==> src/rtl/sipo_rx_if.sv <==
// sipo_rx_if - serial receive link plus parallel output handshake.
//   master : serial sender / word consumer side (drives si, si_en, start, po_ready)
//   slave  : sipo_rx side (drives po, po_valid, busy, overrun[, par_err])
// Macro SIPO_RX_PARITY_EN adds par_err.
interface sipo_rx_if #(parameter int WIDTH = 4);
  logic             si;
  logic             si_en;
  logic             start;
  logic             po_ready;
  logic [WIDTH-1:0] po;
  logic             po_valid;
  logic             busy;
  logic             overrun;
`ifdef SIPO_RX_PARITY_EN
  logic             par_err;

  modport master (output si, si_en, start, po_ready,
                  input  po, po_valid, busy, overrun, par_err);
  modport slave  (input  si, si_en, start, po_ready,
                  output po, po_valid, busy, overrun, par_err);
`else
  modport master (output si, si_en, start, po_ready,
                  input  po, po_valid, busy, overrun);
  modport slave  (input  si, si_en, start, po_ready,
                  output po, po_valid, busy, overrun);
`endif
endinterface

==> src/rtl/sipo_rx.sv <==
// sipo_rx - serial-in/parallel-out receiver for the 4-bit PISO link.
// Collects WIDTH bits per frame (start marks bit 0, si_en qualifies each bit)
// and offers the word to a held valid/ready output register. A word that
// completes while the previous one is still unconsumed is dropped and the
// sticky overrun flag is set.
// Ports:
//   clk  : rising-edge clock
//   rst  : synchronous reset, active-low
//   bus  : sipo_rx_if.slave (si, si_en, start, po_ready in;
//          po, po_valid, busy, overrun[, par_err] out)
// Option macro SIPO_RX_PARITY_EN: one even-parity bit follows the data bits,
// a PARITY state samples it, and par_err is loaded together with po.
//
// state  | meaning
// IDLE   | waiting for si_en=1 with start=1
// SHIFT  | collecting data bits 1..WIDTH-1
// PARITY | waiting for the parity bit (SIPO_RX_PARITY_EN only)
module sipo_rx #(
  parameter int WIDTH     = 4,
  parameter bit MSB_FIRST = 1'b1
) (
  input logic     clk,
  input logic     rst,
  sipo_rx_if.slave bus
);

  localparam int CW = $clog2(WIDTH) + 1;

`ifdef SIPO_RX_PARITY_EN
  typedef enum logic [1:0] {IDLE = 2'd0, SHIFT = 2'd1, PARITY = 2'd2} state_t;
`else
  typedef enum logic [1:0] {IDLE = 2'd0, SHIFT = 2'd1} state_t;
`endif

  state_t           state, state_nxt;
  logic [WIDTH-1:0] sr, sr_base, sr_shift, word, po_r;
  logic [CW-1:0]    cnt;
  logic             pv_r, ovr_r;
  logic             take_first, take_data, last_data, complete, busy;
`ifdef SIPO_RX_PARITY_EN
  logic             perr_r, perr_word;
`endif

  // state register
  always_ff @(posedge clk) begin
    if (!rst) state <= IDLE;
    else      state <= state_nxt;
  end

  // next-state logic; start=1 with si_en=1 restarts from any state
  always_comb begin
    state_nxt = state;
    if (take_first) begin
      state_nxt = SHIFT;
    end else begin
      case (state)
        SHIFT: begin
          if (last_data) begin
`ifdef SIPO_RX_PARITY_EN
            state_nxt = PARITY;
`else
            state_nxt = IDLE;
`endif
          end
        end
`ifdef SIPO_RX_PARITY_EN
        PARITY: if (complete) state_nxt = IDLE;
`endif
        default: state_nxt = state;
      endcase
    end
  end

  // output / control decode
  always_comb begin
    take_first = bus.si_en & bus.start;
    take_data  = (state == SHIFT) & bus.si_en & ~bus.start;
    last_data  = take_data & (cnt == CW'(WIDTH - 1));
    busy       = (state != IDLE);
    // a new frame shifts into an all-zero register so bit 0 lands cleanly
    sr_base    = take_first ? '0 : sr;
    if (MSB_FIRST) sr_shift = {sr_base[WIDTH-2:0], bus.si};
    else           sr_shift = {bus.si, sr_base[WIDTH-1:1]};
`ifdef SIPO_RX_PARITY_EN
    complete  = (state == PARITY) & bus.si_en & ~bus.start;
    word      = sr;
    perr_word = (^sr) ^ bus.si;
`else
    complete  = last_data;
    word      = sr_shift;
`endif
  end

  // shift register, bit counter and output register
  always_ff @(posedge clk) begin
    if (!rst) begin
      sr     <= '0;
      cnt    <= '0;
      po_r   <= '0;
      pv_r   <= 1'b0;
      ovr_r  <= 1'b0;
`ifdef SIPO_RX_PARITY_EN
      perr_r <= 1'b0;
`endif
    end else begin
      if (take_first) begin
        sr  <= sr_shift;
        cnt <= CW'(1);
      end else if (take_data) begin
        sr  <= sr_shift;
        cnt <= last_data ? '0 : cnt + 1'b1;
      end

      if (complete) begin
        if (!pv_r || bus.po_ready) begin
          po_r   <= word;
          pv_r   <= 1'b1;
`ifdef SIPO_RX_PARITY_EN
          perr_r <= perr_word;
`endif
        end else begin
          ovr_r <= 1'b1;
        end
      end else if (pv_r && bus.po_ready) begin
        pv_r <= 1'b0;
      end
    end
  end

  assign bus.po       = po_r;
  assign bus.po_valid = pv_r;
  assign bus.busy     = busy;
  assign bus.overrun  = ovr_r;
`ifdef SIPO_RX_PARITY_EN
  assign bus.par_err  = perr_r;
`endif

endmodule

==> src/flat_wrapper.sv <==
// flat-port wrapper written by rule: the top's interface ports become plain ports
module sipo_rx_flat 
#(
  parameter int WIDTH     = 4,
  parameter bit MSB_FIRST = 1'b1
)
  (clk, rst, bus_si, bus_si_en, bus_start, bus_po_ready, bus_po, bus_po_valid, bus_busy, bus_overrun);
  sipo_rx_if #(.WIDTH(WIDTH)) bus_i ();
  input logic clk;
  input logic rst;
  input wire logic [$bits(bus_i.si)-1:0] bus_si;
  input wire logic [$bits(bus_i.si_en)-1:0] bus_si_en;
  input wire logic [$bits(bus_i.start)-1:0] bus_start;
  input wire logic [$bits(bus_i.po_ready)-1:0] bus_po_ready;
  output wire logic [$bits(bus_i.po)-1:0] bus_po;
  output wire logic [$bits(bus_i.po_valid)-1:0] bus_po_valid;
  output wire logic [$bits(bus_i.busy)-1:0] bus_busy;
  output wire logic [$bits(bus_i.overrun)-1:0] bus_overrun;
  assign bus_i.si = bus_si;
  assign bus_i.si_en = bus_si_en;
  assign bus_i.start = bus_start;
  assign bus_i.po_ready = bus_po_ready;
  assign bus_po = bus_i.po;
  assign bus_po_valid = bus_i.po_valid;
  assign bus_busy = bus_i.busy;
  assign bus_overrun = bus_i.overrun;
  sipo_rx #(.WIDTH(WIDTH), .MSB_FIRST(MSB_FIRST)) u_core (.clk(clk), .rst(rst), .bus(bus_i));
endmodule
==> config.mk <==
export PLATFORM = asap7
export DESIGN_NAME = sipo_rx_flat
export DESIGN_NICKNAME = d
export VERILOG_FILES = /design/src/rtl/sipo_rx_if.sv /design/src/rtl/sipo_rx.sv /design/src/flat_wrapper.sv
export SDC_FILE = /design/constraint.sdc
export NUM_CORES = 1
export LEC_CHECK = 0
export BUFFER_PORTS_ARGS = -buffer_cell BUFx2_ASAP7_75t_R
export CORE_UTILIZATION = 53
export CORNER = TC
export CTS_CLUSTER_DIAMETER = 5
export CTS_CLUSTER_SIZE = 14
export DETAILED_ROUTE_END_ITERATION = 8
export PLACE_DENSITY = 0.82
export SLEW_MARGIN = 0
export SYNTH_ARGS = -nofsm -noshare
export SYNTH_HDL_FRONTEND = slang
export SYNTH_SLANG_ARGS = --single-unit
==> constraint.sdc <==
# times in ps, capacitances in fF
create_clock -name clk -period 220 [get_ports clk]
set_clock_uncertainty 15 [all_clocks]
set_input_delay 22 -clock clk [delete_from_list [all_inputs] [get_ports clk]]
set_output_delay 22 -clock clk [all_outputs]
set_load 1 [all_outputs]
==> asap7_excerpts/config.mk <==
# Some lines of asap7/config.mk
# A value set with ?= is a default, which the design's own settings replace.
export DONT_USE_CELLS          = *x1p*_ASAP7* *xp*_ASAP7*
export DONT_USE_CELLS          += SDF* ICG*
export PLACE_DENSITY ?= 0.60
export MIN_ROUTING_LAYER       ?= M2
export MIN_CLK_ROUTING_LAYER   ?= M4
export MAX_ROUTING_LAYER       ?= M7
==> asap7_excerpts/tech.lef <==
# Some lines of asap7/lef/asap7_tech_1x_201209.lef
LAYER M1
  TYPE ROUTING ;
  DIRECTION VERTICAL ;
  PITCH 0.036 ;
  WIDTH 0.018 ;
END M1
LAYER M2
  TYPE ROUTING ;
  DIRECTION HORIZONTAL ;
  WIDTH 0.018 ;
  PITCH 0.045 0.036 ;
END M2
LAYER M3
  TYPE ROUTING ;
  DIRECTION VERTICAL ;
  PITCH 0.036 ;
  WIDTH 0.018 ;
END M3
LAYER M4
  TYPE ROUTING ;
  DIRECTION HORIZONTAL ;
  PITCH 0.048 ;
  WIDTH 0.024 ;
END M4
LAYER M5
  TYPE ROUTING ;
  DIRECTION VERTICAL ;
  PITCH 0.048 ;
  WIDTH 0.024 ;
END M5
LAYER M6
  TYPE ROUTING ;
  DIRECTION HORIZONTAL ;
  PITCH 0.064 ;
  WIDTH 0.032 ;
END M6
LAYER M7
  TYPE ROUTING ;
  DIRECTION VERTICAL ;
  PITCH 0.064 ;
  WIDTH 0.032 ;
  TYPE ROUTING ;
  DIRECTION VERTICAL ;
END M7
# Some lines of asap7/lef/asap7sc7p5t_28_R_1x_220121a.lef
SITE asap7sc7p5t
  CLASS CORE ;
  SIZE 0.054 BY 0.270 ;
END asap7sc7p5t
==> asap7_excerpts/setRC.tcl <==
# Some lines of asap7/setRC.tcl
# Resistance in kohm and capacitance in fF, per um of wire. Final timing uses extracted values instead.
set_layer_rc -layer M2 -resistance 4.62311E-02 -capacitance 1.84542E-01
set_layer_rc -layer M3 -resistance 3.63251E-02 -capacitance 1.53955E-01
set_layer_rc -layer M4 -resistance 2.03083E-02 -capacitance 1.89434E-01
set_layer_rc -layer M5 -resistance 1.93005E-02 -capacitance 1.71593E-01
set_layer_rc -layer M6 -resistance 1.18619E-02 -capacitance 1.76146E-01
set_layer_rc -layer M7 -resistance 1.25311E-02 -capacitance 1.47030E-01
set_wire_rc -signal -resistance 3.23151E-02 -capacitance 1.73323E-01
set_wire_rc -clock -resistance 5.13971E-02 -capacitance 1.44549E-01
==> asap7_excerpts/cells.lib <==
/* Parts of the Liberty data used for synthesis and timing (excerpt, values as in the source). It
   holds, for a selection of cell families, the type with the most total area after synthesis (run
   1). Some cells of the worst setup path after layout (run 1) are included. Some of that path's
   arcs have their delay table, with only the index points near the path's slews and loads. Where
   several tables fit an arc's edges, the slowest sets its delay; tables that set no delay on this
   path are left out. All files have the units and conditions of the first. Other cells, attributes
   and tables are omitted. */
/* asap7/lib/NLDM/asap7sc7p5t_AO_RVT_TT_nldm_211120.lib.gz */
library (asap7sc7p5t_AO_RVT_TT_nldm_211120) {
  delay_model : table_lookup;
  capacitive_load_unit (1,ff);
  leakage_power_unit : "1pW";
  time_unit : "1ps";
  voltage_unit : "1V";
  input_threshold_pct_fall : 50;
  input_threshold_pct_rise : 50;
  nom_temperature : 25;
  nom_voltage : 0.7;
  output_threshold_pct_fall : 50;
  output_threshold_pct_rise : 50;
  slew_lower_threshold_pct_fall : 10;
  slew_lower_threshold_pct_rise : 10;
  slew_upper_threshold_pct_fall : 90;
  slew_upper_threshold_pct_rise : 90;
  operating_conditions (PVT_0P7V_25C) {
    process : 1;
    temperature : 25;
    voltage : 0.7;
  }
  lu_table_template (delay_template_7x7_x1) {
    variable_1 : input_net_transition;
    variable_2 : total_output_net_capacitance;
  }
  cell (AO21x2_ASAP7_75t_R) {
    area : 0.10206;
    pin (Y) {
      direction : output;
      function : "(A1 * A2) + (B)";
      timing () {
        related_pin : "B";
        timing_sense : positive_unate;
        timing_type : combinational;
        when : "(!A1 * A2)";
        cell_fall (delay_template_7x7_x1) {
          index_1 ("5, 10, 20");
          index_2 ("1.44, 2.88");
          values ( \
            "25.3696, 28.8538", \
            "26.6295, 30.1124", \
            "29.1894, 32.6963" \
          );
        }
      }
    }
    pin (A1) {
      direction : input;
      capacitance : 0.556339;
      rise_capacitance : 0.556339;
      fall_capacitance : 0.548766;
    }
    pin (A2) {
      direction : input;
      capacitance : 0.5718;
      rise_capacitance : 0.5718;
      fall_capacitance : 0.571398;
    }
    pin (B) {
      direction : input;
      capacitance : 0.572446;
      rise_capacitance : 0.565206;
      fall_capacitance : 0.572446;
    }
  }
}
/* asap7/lib/NLDM/asap7sc7p5t_OA_RVT_TT_nldm_211120.lib.gz */
library (asap7sc7p5t_OA_RVT_TT_nldm_211120) {
  lu_table_template (delay_template_7x7_x1) {
    variable_1 : input_net_transition;
    variable_2 : total_output_net_capacitance;
  }
  cell (OA211x2_ASAP7_75t_R) {
    area : 0.11664;
    leakage_power () {
      value : 158.446;
    }
    pin (Y) {
      direction : output;
      function : "(A1 * B * C) + (A2 * B * C)";
      timing () {
        related_pin : "A2";
        timing_sense : positive_unate;
        timing_type : combinational;
        cell_fall (delay_template_7x7_x1) {
          index_1 ("10, 20, 40, 80");
          index_2 ("1.44, 2.88, 5.76");
          values ( \
            "32.887, 36.8456, 43.1907", \
            "35.7935, 39.7477, 46.1009", \
            "42.454, 46.3592, 52.7151", \
            "53.2941, 57.3994, 63.9327" \
          );
        }
      }
    }
    pin (A1) {
      direction : input;
      capacitance : 0.488092;
      rise_capacitance : 0.483123;
      fall_capacitance : 0.488092;
    }
    pin (A2) {
      direction : input;
      capacitance : 0.516908;
      rise_capacitance : 0.516651;
      fall_capacitance : 0.516908;
    }
    pin (B) {
      direction : input;
      capacitance : 0.393812;
      rise_capacitance : 0.393812;
      fall_capacitance : 0.387549;
    }
    pin (C) {
      direction : input;
      capacitance : 0.404454;
      rise_capacitance : 0.404454;
      fall_capacitance : 0.395856;
    }
  }
}
/* asap7/lib/NLDM/asap7sc7p5t_SEQ_RVT_TT_nldm_220123.lib */
library (asap7sc7p5t_SEQ_RVT_TT_nldm_220123) {
  lu_table_template (delay_template_7x7) {
    variable_1 : input_net_transition;
    variable_2 : total_output_net_capacitance;
  }
  cell (DFFHQNx1_ASAP7_75t_R) {
    area : 0.2916;
    leakage_power () {
      value : 229.737;
    }
    pin (QN) {
      direction : output;
      function : "IQN";
      timing () {
        related_pin : "CLK";
        timing_sense : non_unate;
        timing_type : rising_edge;
        cell_rise (delay_template_7x7) {
          index_1 ("20, 40");
          index_2 ("0.72, 1.44, 2.88");
          values ( \
            "51.8696, 56.7494, 64.6866", \
            "57.2704, 62.1524, 70.0953" \
          );
        }
      }
    }
    pin (CLK) {
      direction : input;
      capacitance : 0.474736;
      rise_capacitance : 0.474467;
      fall_capacitance : 0.474736;
    }
    pin (D) {
      direction : input;
      capacitance : 0.558822;
      rise_capacitance : 0.558822;
      fall_capacitance : 0.555706;
    }
    ff (IQN,IQNN) {
      clocked_on : "CLK";
      next_state : "!D";
    }
  }
}
/* asap7/lib/NLDM/asap7sc7p5t_SIMPLE_RVT_TT_nldm_211120.lib.gz */
library (asap7sc7p5t_SIMPLE_RVT_TT_nldm_211120) {
  lu_table_template (delay_template_7x7_x1) {
    variable_1 : input_net_transition;
    variable_2 : total_output_net_capacitance;
  }
  cell (NOR2x1_ASAP7_75t_R) {
    area : 0.08748;
    leakage_power () {
      value : 82.0628;
    }
    pin (Y) {
      direction : output;
      function : "(!A * !B)";
      timing () {
        related_pin : "A";
        timing_sense : negative_unate;
        timing_type : combinational;
        cell_fall (delay_template_7x7_x1) {
          index_1 ("10, 20, 40");
          index_2 ("1.44, 2.88");
          values ( \
            "12.9493, 17.715", \
            "16.4268, 21.2972", \
            "21.9899, 28.065" \
          );
        }
      }
    }
    pin (A) {
      direction : input;
      capacitance : 1.00136;
      rise_capacitance : 0.963743;
      fall_capacitance : 1.00136;
    }
    pin (B) {
      direction : input;
      capacitance : 1.01718;
      rise_capacitance : 1.01718;
      fall_capacitance : 1.01471;
    }
  }
  cell (OR4x1_ASAP7_75t_R) {
    area : 0.10206;
    pin (Y) {
      direction : output;
      function : "(A) + (B) + (C) + (D)";
      timing () {
        related_pin : "D";
        timing_sense : positive_unate;
        timing_type : combinational;
        cell_fall (delay_template_7x7_x1) {
          index_1 ("20, 40, 80");
          index_2 ("1.44, 2.88, 5.76, 11.52");
          values ( \
            "43.6281, 50.2253, 61.2706, 80.98", \
            "47.0284, 53.5922, 64.6341, 84.3385", \
            "52.0525, 58.8766, 70.0989, 89.9795" \
          );
        }
      }
    }
    pin (A) {
      direction : input;
      capacitance : 0.596175;
      rise_capacitance : 0.596175;
      fall_capacitance : 0.592498;
    }
    pin (B) {
      direction : input;
      capacitance : 0.551855;
      rise_capacitance : 0.541074;
      fall_capacitance : 0.551855;
    }
    pin (C) {
      direction : input;
      capacitance : 0.547777;
      rise_capacitance : 0.537029;
      fall_capacitance : 0.547777;
    }
    pin (D) {
      direction : input;
      capacitance : 0.567232;
      rise_capacitance : 0.554792;
      fall_capacitance : 0.567232;
    }
  }
}
==> Word level (Yosys, flattened, before mapping) <==
Index checks and enable logic that the tools add are counted.
{ "totals": {"regBits": 13, "wordCells": 41} }
{ "op_classes": {"add_sub_neg": 1, "n_eq_ne": 2, "bitwise_logic": 7, "muxes": 12, "reduce_logical": 12} }
{ "ops": {"columns": ["cell", "count"], "rows": [
  ["2-to-1 mux 3 bit", 4],
  ["2-to-1 mux 1 bit", 8],
  ["AND reduction 2 bit", 4],
  ["nonzero test 2 bit", 4],
  ["AND 1 bit", 4],
  ["adder 3 x 1 -> 3 bit, second input constant", 1],
  ["equality test 3 x 2 -> 1 bit, second input constant", 1],
  ["inverter 1 bit", 3],
  ["!= test 2 bit, second input constant", 1],
  ["OR reduction 2 bit", 1],
  ["logical AND 1 bit", 1],
  ["zero test 1 bit", 1],
  ["logical OR 1 bit", 1]
]} }

==> Depth between registers and ports, before layout <==
Gate-level depths: netlist (run 1).
{ "depth": {"word_depth": 6, "mapped_depth": 4, "ltp_nobuf": 4} }

==> Least setup slack after synthesis (run 1) <==
OpenSTA, ideal clock, no wires.
{ "synth_path": {"path_type": "reg-to-reg", "startpoint": "reg u_core.state[0]", "endpoint": "reg u_core.ovr_r, in the netlist u_core.bus.overrun", "period_less_slack_ps": 206.8, "slack_ps": 13.2, "arrival_time_ps": 174.6, "path_stages_with_launch": 5, "path_cell_list": "DFFHQNx1 -> INVx1 -> AND5x1 -> AO21x1 -> AND2x2"} }
{ "synth_between": {"elab_chain_len": 4} }
{ "synth_rtl": {"columns": ["element", "line", "source"], "rows": [
  ["start, declared", "sipo_rx.sv:35", "state_t state, state_nxt;"],
  ["start signal, assigned", "sipo_rx.sv:47", "else state <= state_nxt;"],
  ["AND 1 bit (2 in series)", "sipo_rx.sv:77", "take_data = (state == SHIFT) & bus.si_en & ~bus.start;"],
  ["AND 1 bit", "sipo_rx.sv:78", "last_data = take_data & (cnt == CW'(WIDTH - 1));"],
  ["AND reduction 2 bit (no line)", null, null],
  ["end signal, assigned", "sipo_rx.sv:101", "ovr_r <= 1'b0;"],
  ["end signal, assigned", "sipo_rx.sv:122", "ovr_r <= 1'b1;"],
  ["end, declared", "sipo_rx.sv:38", "logic pv_r, ovr_r;"]
]} }
No other way between the ends.
A chain may end at the register's enable or synchronous reset.

==> Worst setup path after layout (run 1) <==
{ "layout_path": {"startpoint": "reg u_core.pv_r, in the netlist u_core.bus.po_valid", "endpoint": "reg u_core.po_r[0], in the netlist u_core.bus.po[0]"} }
{ "layout_between": {"elab_chain_len": 3} }
{ "layout_rtl": {"columns": ["element", "line", "source"], "rows": [
  ["start, declared", "sipo_rx.sv:38", null],
  ["start signal, assigned", "sipo_rx.sv:100", "pv_r <= 1'b0;"],
  ["start signal, assigned", "sipo_rx.sv:117", "pv_r <= 1'b1;"],
  ["start signal, assigned", "sipo_rx.sv:125", "pv_r <= 1'b0;"],
  ["zero test 1 bit", "sipo_rx.sv:115", "if (!pv_r || bus.po_ready) begin"],
  ["logical OR 1 bit", "sipo_rx.sv:115", null],
  ["AND reduction 2 bit (no line)", null, null],
  ["end signal, assigned", "sipo_rx.sv:116", "po_r <= word;"],
  ["end, declared", "sipo_rx.sv:36", "logic [WIDTH-1:0] sr, sr_base, sr_shift, word, po_r;"]
]} }
No other way between the ends.

==> The excerpt's cells in the synthesized netlist (run 1) <==
{ "synth_cell_usage": {"columns": ["cell", "count", "area_um2"], "rows": [
  ["DFFHQNx1", 13, 3.791],
  ["NOR2x1", 10, 0.875],
  ["OA211x2", 5, 0.583],
  ["AO21x2", 4, 0.408],
  ["OR4x1", 2, 0.204],
  ["other types (12)", 35, 2.872],
  ["total", 69, 8.733]
]} }

==> Slew, load and delay along the final worst setup path (run 1) <==
Loads are pin plus wire capacitance. Wire resistance can move a delay away from a plain table lookup.
{ "layout_path_start": {"path_type": "reg-to-reg", "launch_clk_at_ps": 41.7} }
{ "layout_arcs": {"columns": ["cell", "arc", "edge_in_out", "wire_delay_in_ps", "input_transition_ps", "fanout", "output_load_fF", "cell_delay_ps"], "rows": [
  ["DFFHQNx1", "CLK -> QN", "rise -> rise", 0.0, 25.7, 2, 1.71, 59.7],
  ["NOR2x1", "A -> Y", "rise -> fall", 0.2, 27.2, 3, 2.06, 20.6],
  ["OR4x1", "D -> Y", "fall -> fall", 0.3, 22.8, 5, 3.53, 53.0],
  ["OA211x2", "A2 -> Y", "fall -> fall", 0.4, 34.5, 1, 0.72, 38.7],
  ["AO21x2", "B -> Y", "fall -> fall", 0.1, 12.9, 1, 0.77, 25.7]
]} }
{ "layout_path_end": {"arrival_time_ps": 240.4, "required_time_ps": 244.4, "slack_ps": 4.0} }

==> flow_metrics.env, run 1 <==
export IMPL_status="finished, final reports clean"
export IMPL_die_y_um=6.06
export IMPL_reg2reg_to="u_core.bus.po[0]$_SDFFE_PN0P_"
export IMPL_yosysSeqAreaShare=0.434
export IMPL_hold_class="in -> reg"
export IMPL_layout_nets=96
export IMPL_num_fill_cells=86
export IMPL_synth_area_per_cell_um2=0.127
export IMPL_syn_cell_area_um2=8.73
export IMPL_cp_slowest_cell="DFFHQNx1"
export IMPL_avgRoutedWirePerCell_um=1.22
export IMPL_synthTopCellsByArea="DFFHQNx1 (43%), NOR2x1 (10%), OA211x2 (6.7%)"
export IMPL_hold_path_end="u_core.state[0]$_SDFFE_PN0P_"
export IMPL_cts_root_buf="BUFx2"
export IMPL_relSlewSlack=0.841
export IMPL_fin_cells=117
export IMPL_grtUsagem4=0.0286
export IMPL_synth_top_cell_by_area="DFFHQNx1"
export IMPL_worstReg2RegStart="u_core.bus.po_valid$_SDFFE_PN0P_"
export IMPL_r2r_slack_ps=4
export IMPL_grt_pass1_vias=628
export IMPL_drive_gt1_frac=0.483
export IMPL_vias=671
export IMPL_worstHoldStart="rst"
export IMPL_routed_wl_um=143
export IMPL_cap_violations=0
export IMPL_synth_comb_area_leader="compound AO/OA/AOI/OAI gates"
export IMPL_n_antenna_cell=0
export IMPL_gp_congestion=0.495
export IMPL_initial_core_util=0.578
export IMPL_drt_initial_drc_count=0
export IMPL_die_w_um=6.06
export IMPL_synthXorXnorAreaFrac=0
export IMPL_cp_cell_sequence="NOR2x1 > OR4x1 > OA211x2 > AO21x2"
export IMPL_cts_resized_gates=0
export IMPL_endpoint_kind="flip-flop"
export IMPL_worstMarginPinSlew_ps=50.8
export IMPL_cp_max_fo=5
export IMPL_drtAntennaViolNets=0
export IMPL_synth_net_count=75
export IMPL_crit_required_ps=244
export IMPL_max_stage_delay_ps=60
export IMPL_critical_path_class="reg -> reg"
export IMPL_arrival_ps=240
export IMPL_setup_tns_final_ps=0
export IMPL_grtUsagem2=0.110
export IMPL_cts_inserted_buffers=3
export IMPL_io_buffers=12
export IMPL_clk_pin_slew_worst_paths_ps=26
export IMPL_final_period_utilization=0.982
export IMPL_ys_flop_type="DFFHQNx1"
export IMPL_htree_levels=1
export IMPL_routed_via_density=5.74
export IMPL_yosys_warnings=1
export IMPL_io_pins=13
export IMPL_synth_common_cells="DFFHQNx1 (13), INVx1 (11), NOR2x1 (10)"
export IMPL_grt_busiest_layer="M2"
export IMPL_ir_drop_mv=2.51
export IMPL_yosys_area_share_simple=0.240
export IMPL_cts_tree="built"
export IMPL_placedCellCount=111
export IMPL_power_density_nw_per_um2=11700
export IMPL_area_delta_synth_final_pct=26.5
export IMPL_track_usage=0.0529
export IMPL_holdPathStages=4
export IMPL_synth_most_common_cell="DFFHQNx1"
export IMPL_syn_inst=69
export IMPL_grt_overflow_total=0
export IMPL_firstDrtPassIters=1
export IMPL_clock_sinks=13
export IMPL_grt_pass1_wl_um=242
export IMPL_grt_max_degree=14
export IMPL_dp_hpwl_um=109
export IMPL_synth_cell_types=17
export IMPL_core_um2=15.1
export IMPL_synth_top_area_frac=0.434
export IMPL_slew_viol_final=0
export IMPL_synth_seq_cells=13
export IMPL_critPathLaunchType="flip-flop"
export IMPL_leakagePower_nw=9.93
export IMPL_setup_viol=0
export IMPL_dieArea_um2=36.7
export IMPL_reg2reg_depth=4
export IMPL_gr_usage_m3=0.101
export IMPL_drc_errors=0
export IMPL_row_count=14
export IMPL_clock_fmax_ghz=4.63
export IMPL_insertion_delay_ps=42
export IMPL_synth_async_reset_ratio=0
export IMPL_hold_viol=0
export IMPL_synthAdderAreaFrac=0
export IMPL_clockBufferDepth=2
export IMPL_synth_compound_area_frac=0.252
export IMPL_grt_setup_unrepaired="no"
export IMPL_min_period_ps=216
==> kinds of logic (layout without fill, tap and decap cells) <==
logic type | count (synthesis) | in the layout
compound gates | 20 | 20
flops | 13 | 13
simple gates | 23 | 23
buf+inv | 13 | 33
==> layer usage <==
metal	routed length, µm	up-vias
M7	0	-
M6	0	0
M5	4	0
M4	13	9
M3	66	37
M2	59	351
M1	-	274
==> sequential cells by signal, summed over array words and instances, names as in the netlist <==
signal,count
u_core.bus.po,4
u_core.cnt,3
u_core.sr,3
u_core.bus.overrun,1
u_core.bus.po_valid,1
u_core.state,1
==> metrics by stage <==
stage           util  hold WS (ps)  setup WS, ps  total power [mW]  cell area (µm²)
2_1_floorplan      -          14.9          13.2            0.0838             8.73
3_3_place_gp   0.703          36.9          12.9            0.0891             10.6
3_5_place_dp   0.703          36.5          9.79            0.0891             10.6
4_1_cts        0.732          4.98          4.61             0.129             11.1
5_1_grt        0.732          4.10          1.61             0.132             11.1
6_report       0.732          5.28          4.02             0.129             11.1
==> timing repair <==
item,4_1_cts,5_1_grt
setup endpoints to repair,0,0
hold buffers,2,0
setup buffers,0,0
endpoints found under the hold margin,2,0
==> how the worst max path moves through the flow <==
stage | cells after the start | startpoint | end
global placement | 4 | u_core.bus.po_valid$_SDFFE_PN0P_ | u_core.bus.po[1]$_SDFFE_PN0P_
CTS | 4 | u_core.bus.po_valid$_SDFFE_PN0P_ | u_core.bus.po[3]$_SDFFE_PN0P_
finish | 4 | u_core.bus.po_valid$_SDFFE_PN0P_ | u_core.bus.po[0]$_SDFFE_PN0P_
floorplan | 4 | u_core.state[0]$_SDFFE_PN0P_ | u_core.bus.overrun$_SDFFE_PN0P_
global route | 4 | u_core.bus.po_valid$_SDFFE_PN0P_ | u_core.bus.po[3]$_SDFFE_PN0P_
detailed placement | 4 | u_core.bus.po_valid$_SDFFE_PN0P_ | u_core.bus.po[3]$_SDFFE_PN0P_
==> worst max-delay path, delay by kind of cell, from the launching register on <==
family             cells  cell delay (ps)
and+or+nand+nor        2               74
DFF                    1               60
AOI/OAI and AO/OA      2               64
==> power breakdown <==
part	switching, mW	total (mW)	leakage, nW	internal [mW]
clock network	0.0237	0.0422	0.273	0.0185
registers	0.00151	0.0724	2.86	0.0709
logic	0.00757	0.0145	6.79	0.00691
==> cell type report <==
cell class / count / area (µm²) / share of cell area
inverter: 12 / 0.569 / 0.0515
clock buffer: 4 / 0.292 / 0.0264
sequential: 13 / 3.79 / 0.343
tap: 28 / 0.816 / 0.0739
timing repair buffer: 17 / 1.28 / 0.116
multi-input combinational: 43 / 4.30 / 0.389
==> placed cells by master, fill, tap and decap left out <==
master    count
OA21x2        5
AO21x2        4
BUFx3         3
OR3x1         3
AO21x1        3
AND5x1        1
BUFx2        18
AND4x2        1
OA22x2        1
OA211x2       5
DFFHQNx1     13
INVx4         1
OR4x1         2
AND2x2        5
NOR2x1       10
INVx1        11
AND3x1        1
OAI22x1       2
(Power assumes the default switching activity.)
==> run 2: changes to the inputs <==
--- a/config.mk
+++ b/config.mk
@@ -11,6 +11,7 @@
 export CTS_CLUSTER_DIAMETER = 5
 export CTS_CLUSTER_SIZE = 14
 export DETAILED_ROUTE_END_ITERATION = 8
+export MAX_ROUTING_LAYER = M5
 export PLACE_DENSITY = 0.82
 export SLEW_MARGIN = 0
 export SYNTH_ARGS = -nofsm -noshare
==> constraint.sdc (replaced) <==
# times in ps, capacitances in fF
create_clock -name clk -period 220 [get_ports clk]
set_clock_uncertainty 15 [all_clocks]
set_input_delay 44 -clock clk [delete_from_list [all_inputs] [get_ports clk]]
set_output_delay 44 -clock clk [all_outputs]
set_load 1 [all_outputs]
==> flow_metrics.env, run 2 (synthesis gave the netlist of run 1 again) <==
export IMPL_status="finished, final reports clean"
export IMPL_grt_max_degree=9
export IMPL_cts_inserted_buffers=3
export IMPL_layout_commonest_cell="BUFx2"
export IMPL_avgRoutedWirePerCell_um=1.26
export IMPL_io_buffers=12
export IMPL_grt_pass1_vias=667
export IMPL_area_delta_synth_final_pct=26.0
export IMPL_grt_pass1_wl_um=254
export IMPL_die_w_um=6.06
export IMPL_htree_levels=1
export IMPL_layout_nets=95
export IMPL_power_density_nw_per_um2=11700
export IMPL_slew_viol_final=0
export IMPL_grt_setup_unrepaired="no"
export IMPL_io_pins=13
export IMPL_hold_class="in -> reg"
export IMPL_hold_slack_ps=13.7
export IMPL_clockBufferDepth=2
export IMPL_ir_drop_mv=3.11
export IMPL_crit_required_ps=246
export IMPL_critical_path_class="reg -> reg"
export IMPL_drc_errors=0
export IMPL_grt_overflow_total=0
export IMPL_cts_tree="built"
export IMPL_r2r_slack_ps=6
export IMPL_power_mw=0.129
export IMPL_die_y_um=6.06
export IMPL_cp_max_fo=5
export IMPL_grt_busiest_layer="M2"
export IMPL_gp_congestion=0.511
export IMPL_dieArea_um2=36.7
export IMPL_placedCellCount=112
export IMPL_cts_root_buf="BUFx2"
export IMPL_clk_pin_slew_worst_paths_ps=26
export IMPL_routed_via_density=5.69
export IMPL_drt_initial_drc_count=7
export IMPL_drtAntennaViolNets=0
export IMPL_post_place_ws_ps=9.55
export IMPL_routed_wl_um=146
export IMPL_setup_tns_final_ps=0
export IMPL_cap_violations=0
export IMPL_dp_hpwl_um=111
export IMPL_drive_gt1_frac=0.489
export IMPL_firstDrtPassIters=2
export IMPL_arrival_ps=239
export IMPL_vias=660
export IMPL_row_count=14
export IMPL_grtUsagem2=0.117
export IMPL_track_usage=0.0740
export IMPL_gr_usage_m3=0.101
export IMPL_core_um2=15.1
export IMPL_critPathLaunchType="flip-flop"
export IMPL_layout_setup_ws_ps=6.19
export IMPL_n_antenna_cell=0
export IMPL_setup_viol=0
export IMPL_grtUsagem4=0.0274
export IMPL_final_period_utilization=0.972
export IMPL_worstMarginPinSlew_ps=52.6
export IMPL_hold_viol=0
export IMPL_endpoint_kind="flip-flop"
export IMPL_min_period_ps=214
export IMPL_cts_hold_buf=0
export IMPL_insertion_delay_ps=43
export IMPL_clock_sinks=13
export IMPL_largest_reg_flops=4
export IMPL_relSlewSlack=0.836
export IMPL_leakagePower_nw=9.93
export IMPL_initial_core_util=0.578
export IMPL_layout_common_cells="BUFx2 (16), DFFHQNx1 (13), INVx1 (10), NOR2x1 (10)"
export IMPL_clock_fmax_ghz=4.68
export IMPL_fin_cells=116
## run 2: cell count changes in the layout (fill, tap and decap cells not counted)
cell | previous run | this run
INVx1 | 11 | 10
BUFx2 | 18 | 16
INVx2 | 0 | 1
BUFx3 | 3 | 4
## run 2: metrics by stage
| stage | util | area, µm² |
|---|---|---|
| finish | 0.729 | 11.0 |
| global route | 0.729 | 11.0 |
| CTS | 0.728 | 11.0 |
| detailed placement | 0.708 | 10.7 |
| global placement | 0.708 | 10.7 |
| floorplan | - | 8.73 |
## run 2: power breakdown
group	switching, mW	internal, mW
clock	0.0237	0.0185
sequential	0.00157	0.0709
combinational	0.00768	0.00682
total	0.0330	0.0962
## run 2: worst paths after layout
kind | startpoint | endpoint | cells after the start
max | u_core.bus.po_valid$_SDFFE_PN0P_ | u_core.bus.po[3]$_SDFFE_PN0P_ | 4
min | rst | u_core.cnt[2]$_SDFFE_PP0P_ | 2
max reg2reg | u_core.bus.po_valid$_SDFFE_PN0P_ | u_core.bus.po[3]$_SDFFE_PN0P_ | 4
min reg2reg | u_core.cnt[2]$_SDFFE_PP0P_ | u_core.cnt[2]$_SDFFE_PP0P_ | 2
## run 2: what timing repair did
item                                    in CTS  in global routing
endpoints found under the setup margin       0                  1
gates resized for setup                      0                  1
setup buffers                                0                  0
## run 2: area by class of cell
cell class                      count  area, µm²
Fill cell                          85       4.10
Inverter                           12      0.583
Multi-Input combinational cell     43       4.30
Tap cell                           28      0.816
Clock buffer                        4      0.292
Timing Repair Buffer               16       1.22
Sequential cell                    13       3.79
## run 2: critical path: stages (launching register included)
cell	delay, ps
DFFHQNx1	59
NOR2x1	21
OR4x1	53
OA211x2	39
AO21x2	25
## run 2: per-layer routing
layer / routed length, µm / part of all wire / up-vias
M1: - / - / 272
M2: 57 / 0.39 / 330
M3: 65 / 0.45 / 47
M4: 15 / 0.10 / 11
M5: 8 / 0.055 / 0
M6: 0 / 0 / 0
M7: 0 / 0 / -
==> run 3: changes to the inputs <==
--- a/config.mk
+++ b/config.mk
@@ -5,8 +5,9 @@
 export SDC_FILE = /design/constraint.sdc
 export NUM_CORES = 1
 export LEC_CHECK = 0
+export ABC_AREA = 1
 export BUFFER_PORTS_ARGS = -buffer_cell BUFx2_ASAP7_75t_R
-export CORE_UTILIZATION = 53
+export CORE_UTILIZATION = 54
 export CORNER = TC
 export CTS_CLUSTER_DIAMETER = 5
 export CTS_CLUSTER_SIZE = 14
==> flow_metrics.env, run 3 <==
export IMPL_status="finished, final reports clean"
export IMPL_io_buffers=12
export IMPL_hold_class="in -> reg"
export IMPL_layout_nets=100
export IMPL_synth_top_area_frac=0.368
export IMPL_cp_slowest_cell="DFFHQNx2"
export IMPL_initial_core_util=0.588
export IMPL_largest_reg_flops=4
export IMPL_path_buf_inv=2
export IMPL_die_y_um=6.37
export IMPL_wl_m2_um=65
export IMPL_drt_initial_drc_count=3
export IMPL_cts_inserted_buffers=3
export IMPL_htree_levels=1
export IMPL_cap_violations=0
export IMPL_relSlewSlack=0.826
export IMPL_cp_max_fo=3
export IMPL_power_density_nw_per_um2=10600
export IMPL_final_design_area_no_fill_um2=12.3
export IMPL_placedCellCount=118
export IMPL_critical_path_class="reg -> out"
export IMPL_grt_max_degree=8
export IMPL_insertion_delay_ps=42
export IMPL_layout_common_cells="BUFx2 (16), DFFHQNx1 (12), INVx1 (11), AOI21x1 (8), NOR2x1 (7)"
export IMPL_arrival_ps=149
export IMPL_syn_cell_area_um2=10.3
export IMPL_drtAntennaViolNets=0
export IMPL_synth_most_common_cell="DFFHQNx1"
export IMPL_leakagePower_nw=10.3
export IMPL_post_place_ws_ps=18.4
export IMPL_avgRoutedWirePerCell_um=1.16
export IMPL_synthTopCellsByArea="DFFHQNx1 (37%), AOI21x1 (9.1%), NAND3x1 (6.2%)"
export IMPL_io_pins=13
export IMPL_gp_congestion=0.532
export IMPL_layout_commonest_cell="BUFx2"
export IMPL_seqCellArea_um2=3.81
export IMPL_synth_cell_types=21
export IMPL_clock_fmax_ghz=4.81
export IMPL_syn_inst=75
export IMPL_routed_via_density=5.23
export IMPL_yosys_warnings=1
export IMPL_routed_wl_um=143
export IMPL_layout_setup_ws_ps=11.9
export IMPL_synth_top_cell_by_area="DFFHQNx1"
export IMPL_max_stage_delay_ps=68
export IMPL_core_um2=17.5
export IMPL_synth_net_count=81
export IMPL_vias=643
export IMPL_area_delta_synth_final_pct=20.0
export IMPL_clk_pin_slew_worst_paths_ps=25
export IMPL_cp_top_family="flip-flops"
export IMPL_grt_overflow_total=0
export IMPL_grt_pass1_vias=567
export IMPL_endpoint_kind="primary output"
export IMPL_drc_errors=0
export IMPL_ys_flop_type="DFFHQNx1"
export IMPL_synth_async_reset_ratio=0
export IMPL_multi_input_area_um2=5.45
export IMPL_cts_root_buf="BUFx2"
export IMPL_ir_drop_mv=2.78
export IMPL_grt_pass1_wl_um=242
export IMPL_slew_viol_final=0
export IMPL_n_antenna_cell=0
export IMPL_clockBufferDepth=2
export IMPL_min_period_ps=208
export IMPL_grt_setup_unrepaired="no"
export IMPL_cts_tree="built"
export IMPL_die_w_um=6.37
export IMPL_dieArea_um2=40.5
export IMPL_dr_wl_m3_um=60
export IMPL_fin_cells=123
export IMPL_track_usage=0.0617
export IMPL_crit_required_ps=161
export IMPL_synth_seq_cells=13
export IMPL_dp_hpwl_um=118
export IMPL_drive_gt1_frac=0.387
export IMPL_synth_area_per_cell_um2=0.137
export IMPL_worstMarginPinSlew_ps=55.7
export IMPL_row_count=15
export IMPL_yosysSeqAreaShare=0.368
export IMPL_setup_tns_final_ps=0
export IMPL_top_layer_used="M5"
export IMPL_clock_sinks=13
export IMPL_power_mw=0.130
export IMPL_final_period_utilization=0.946
export IMPL_synth_common_cells="DFFHQNx1 (13), INVx1 (11), AOI21x1 (8)"
export IMPL_hold_viol=0
export IMPL_placed_area_um2=12.0
export IMPL_cp_cell_sequence="INVx3 > BUFx2"
export IMPL_firstDrtPassIters=2
export IMPL_num_fill_cells=102
export IMPL_setup_viol=0
export IMPL_critPathLaunchType="flip-flop"
export IMPL_route_m4_wl_um=7
## run 3: routing by layer
metal,vias to the layer above,GRT usage
M4,11,0.0133
M5,0,0.0344
M6,0,-
M2,330,0.115
M3,29,0.0737
M1,273,-
M7,-,-
## run 3: area by class of cell
| cell class | count | share of cell area |
|---|---|---|
| Sequential cell | 13 | 0.308 |
| Tap cell | 30 | 0.0708 |
| Multi-Input combinational cell | 46 | 0.442 |
| Clock buffer | 4 | 0.0236 |
| Inverter | 15 | 0.0638 |
| Timing Repair Buffer | 15 | 0.0921 |
## run 3: per-stage QoR
step	hold slack, ps	utilization
finish	9.13	0.706
global route	6.86	0.706
CTS	8.48	0.706
detailed placement	46.3	0.683
global placement	45.3	0.683
floorplan	32.1	-
## run 3: timing repair
action	in CTS	in global routing
hold buffers	0	0
endpoints found under the hold margin	0	0
setup buffers	1	0
endpoints found under the setup margin	1	0
resized for setup	1	0
## run 3: logic make-up (layout without fill, tap and decap cells)
logic type | Yosys count | after routing | synth area share
buffers and inverters | 16 | 34 | 0.102
and+or+nand+nor | 24 | 24 | 0.296
DFF | 13 | 13 | 0.368
AOI/OAI and AO/OA | 22 | 22 | 0.234
## run 3: final timing paths
path / start / end / slack, ps / cells after the start
max: u_core.state[0]$_SDFFE_PN0P_ / bus_busy / 12 / 2
min: rst / u_core.bus.po_valid$_SDFFE_PN0P_ / 9 / 2
max reg2reg: u_core.state[0]$_SDFFE_PN0P_ / u_core.bus.overrun$_SDFFE_PN0P_ / 25 / 5
min reg2reg: u_core.cnt[2]$_SDFFE_PP0P_ / u_core.cnt[2]$_SDFFE_PP0P_ / 46 / 1
## run 3: power breakdown
part           internal, mW  switching, mW  total, mW
Clock                0.0185         0.0231     0.0416
Sequential           0.0713        0.00170     0.0730
Combinational       0.00590        0.00989     0.0158
## run 3: worst reg2reg max path, stage by stage (launching register included)
cell,delay (ps)
DFFHQNx2,68
BUFx3,29
NOR3x2,21
NAND2x2,19
NOR2x1,14
OA21x2,22
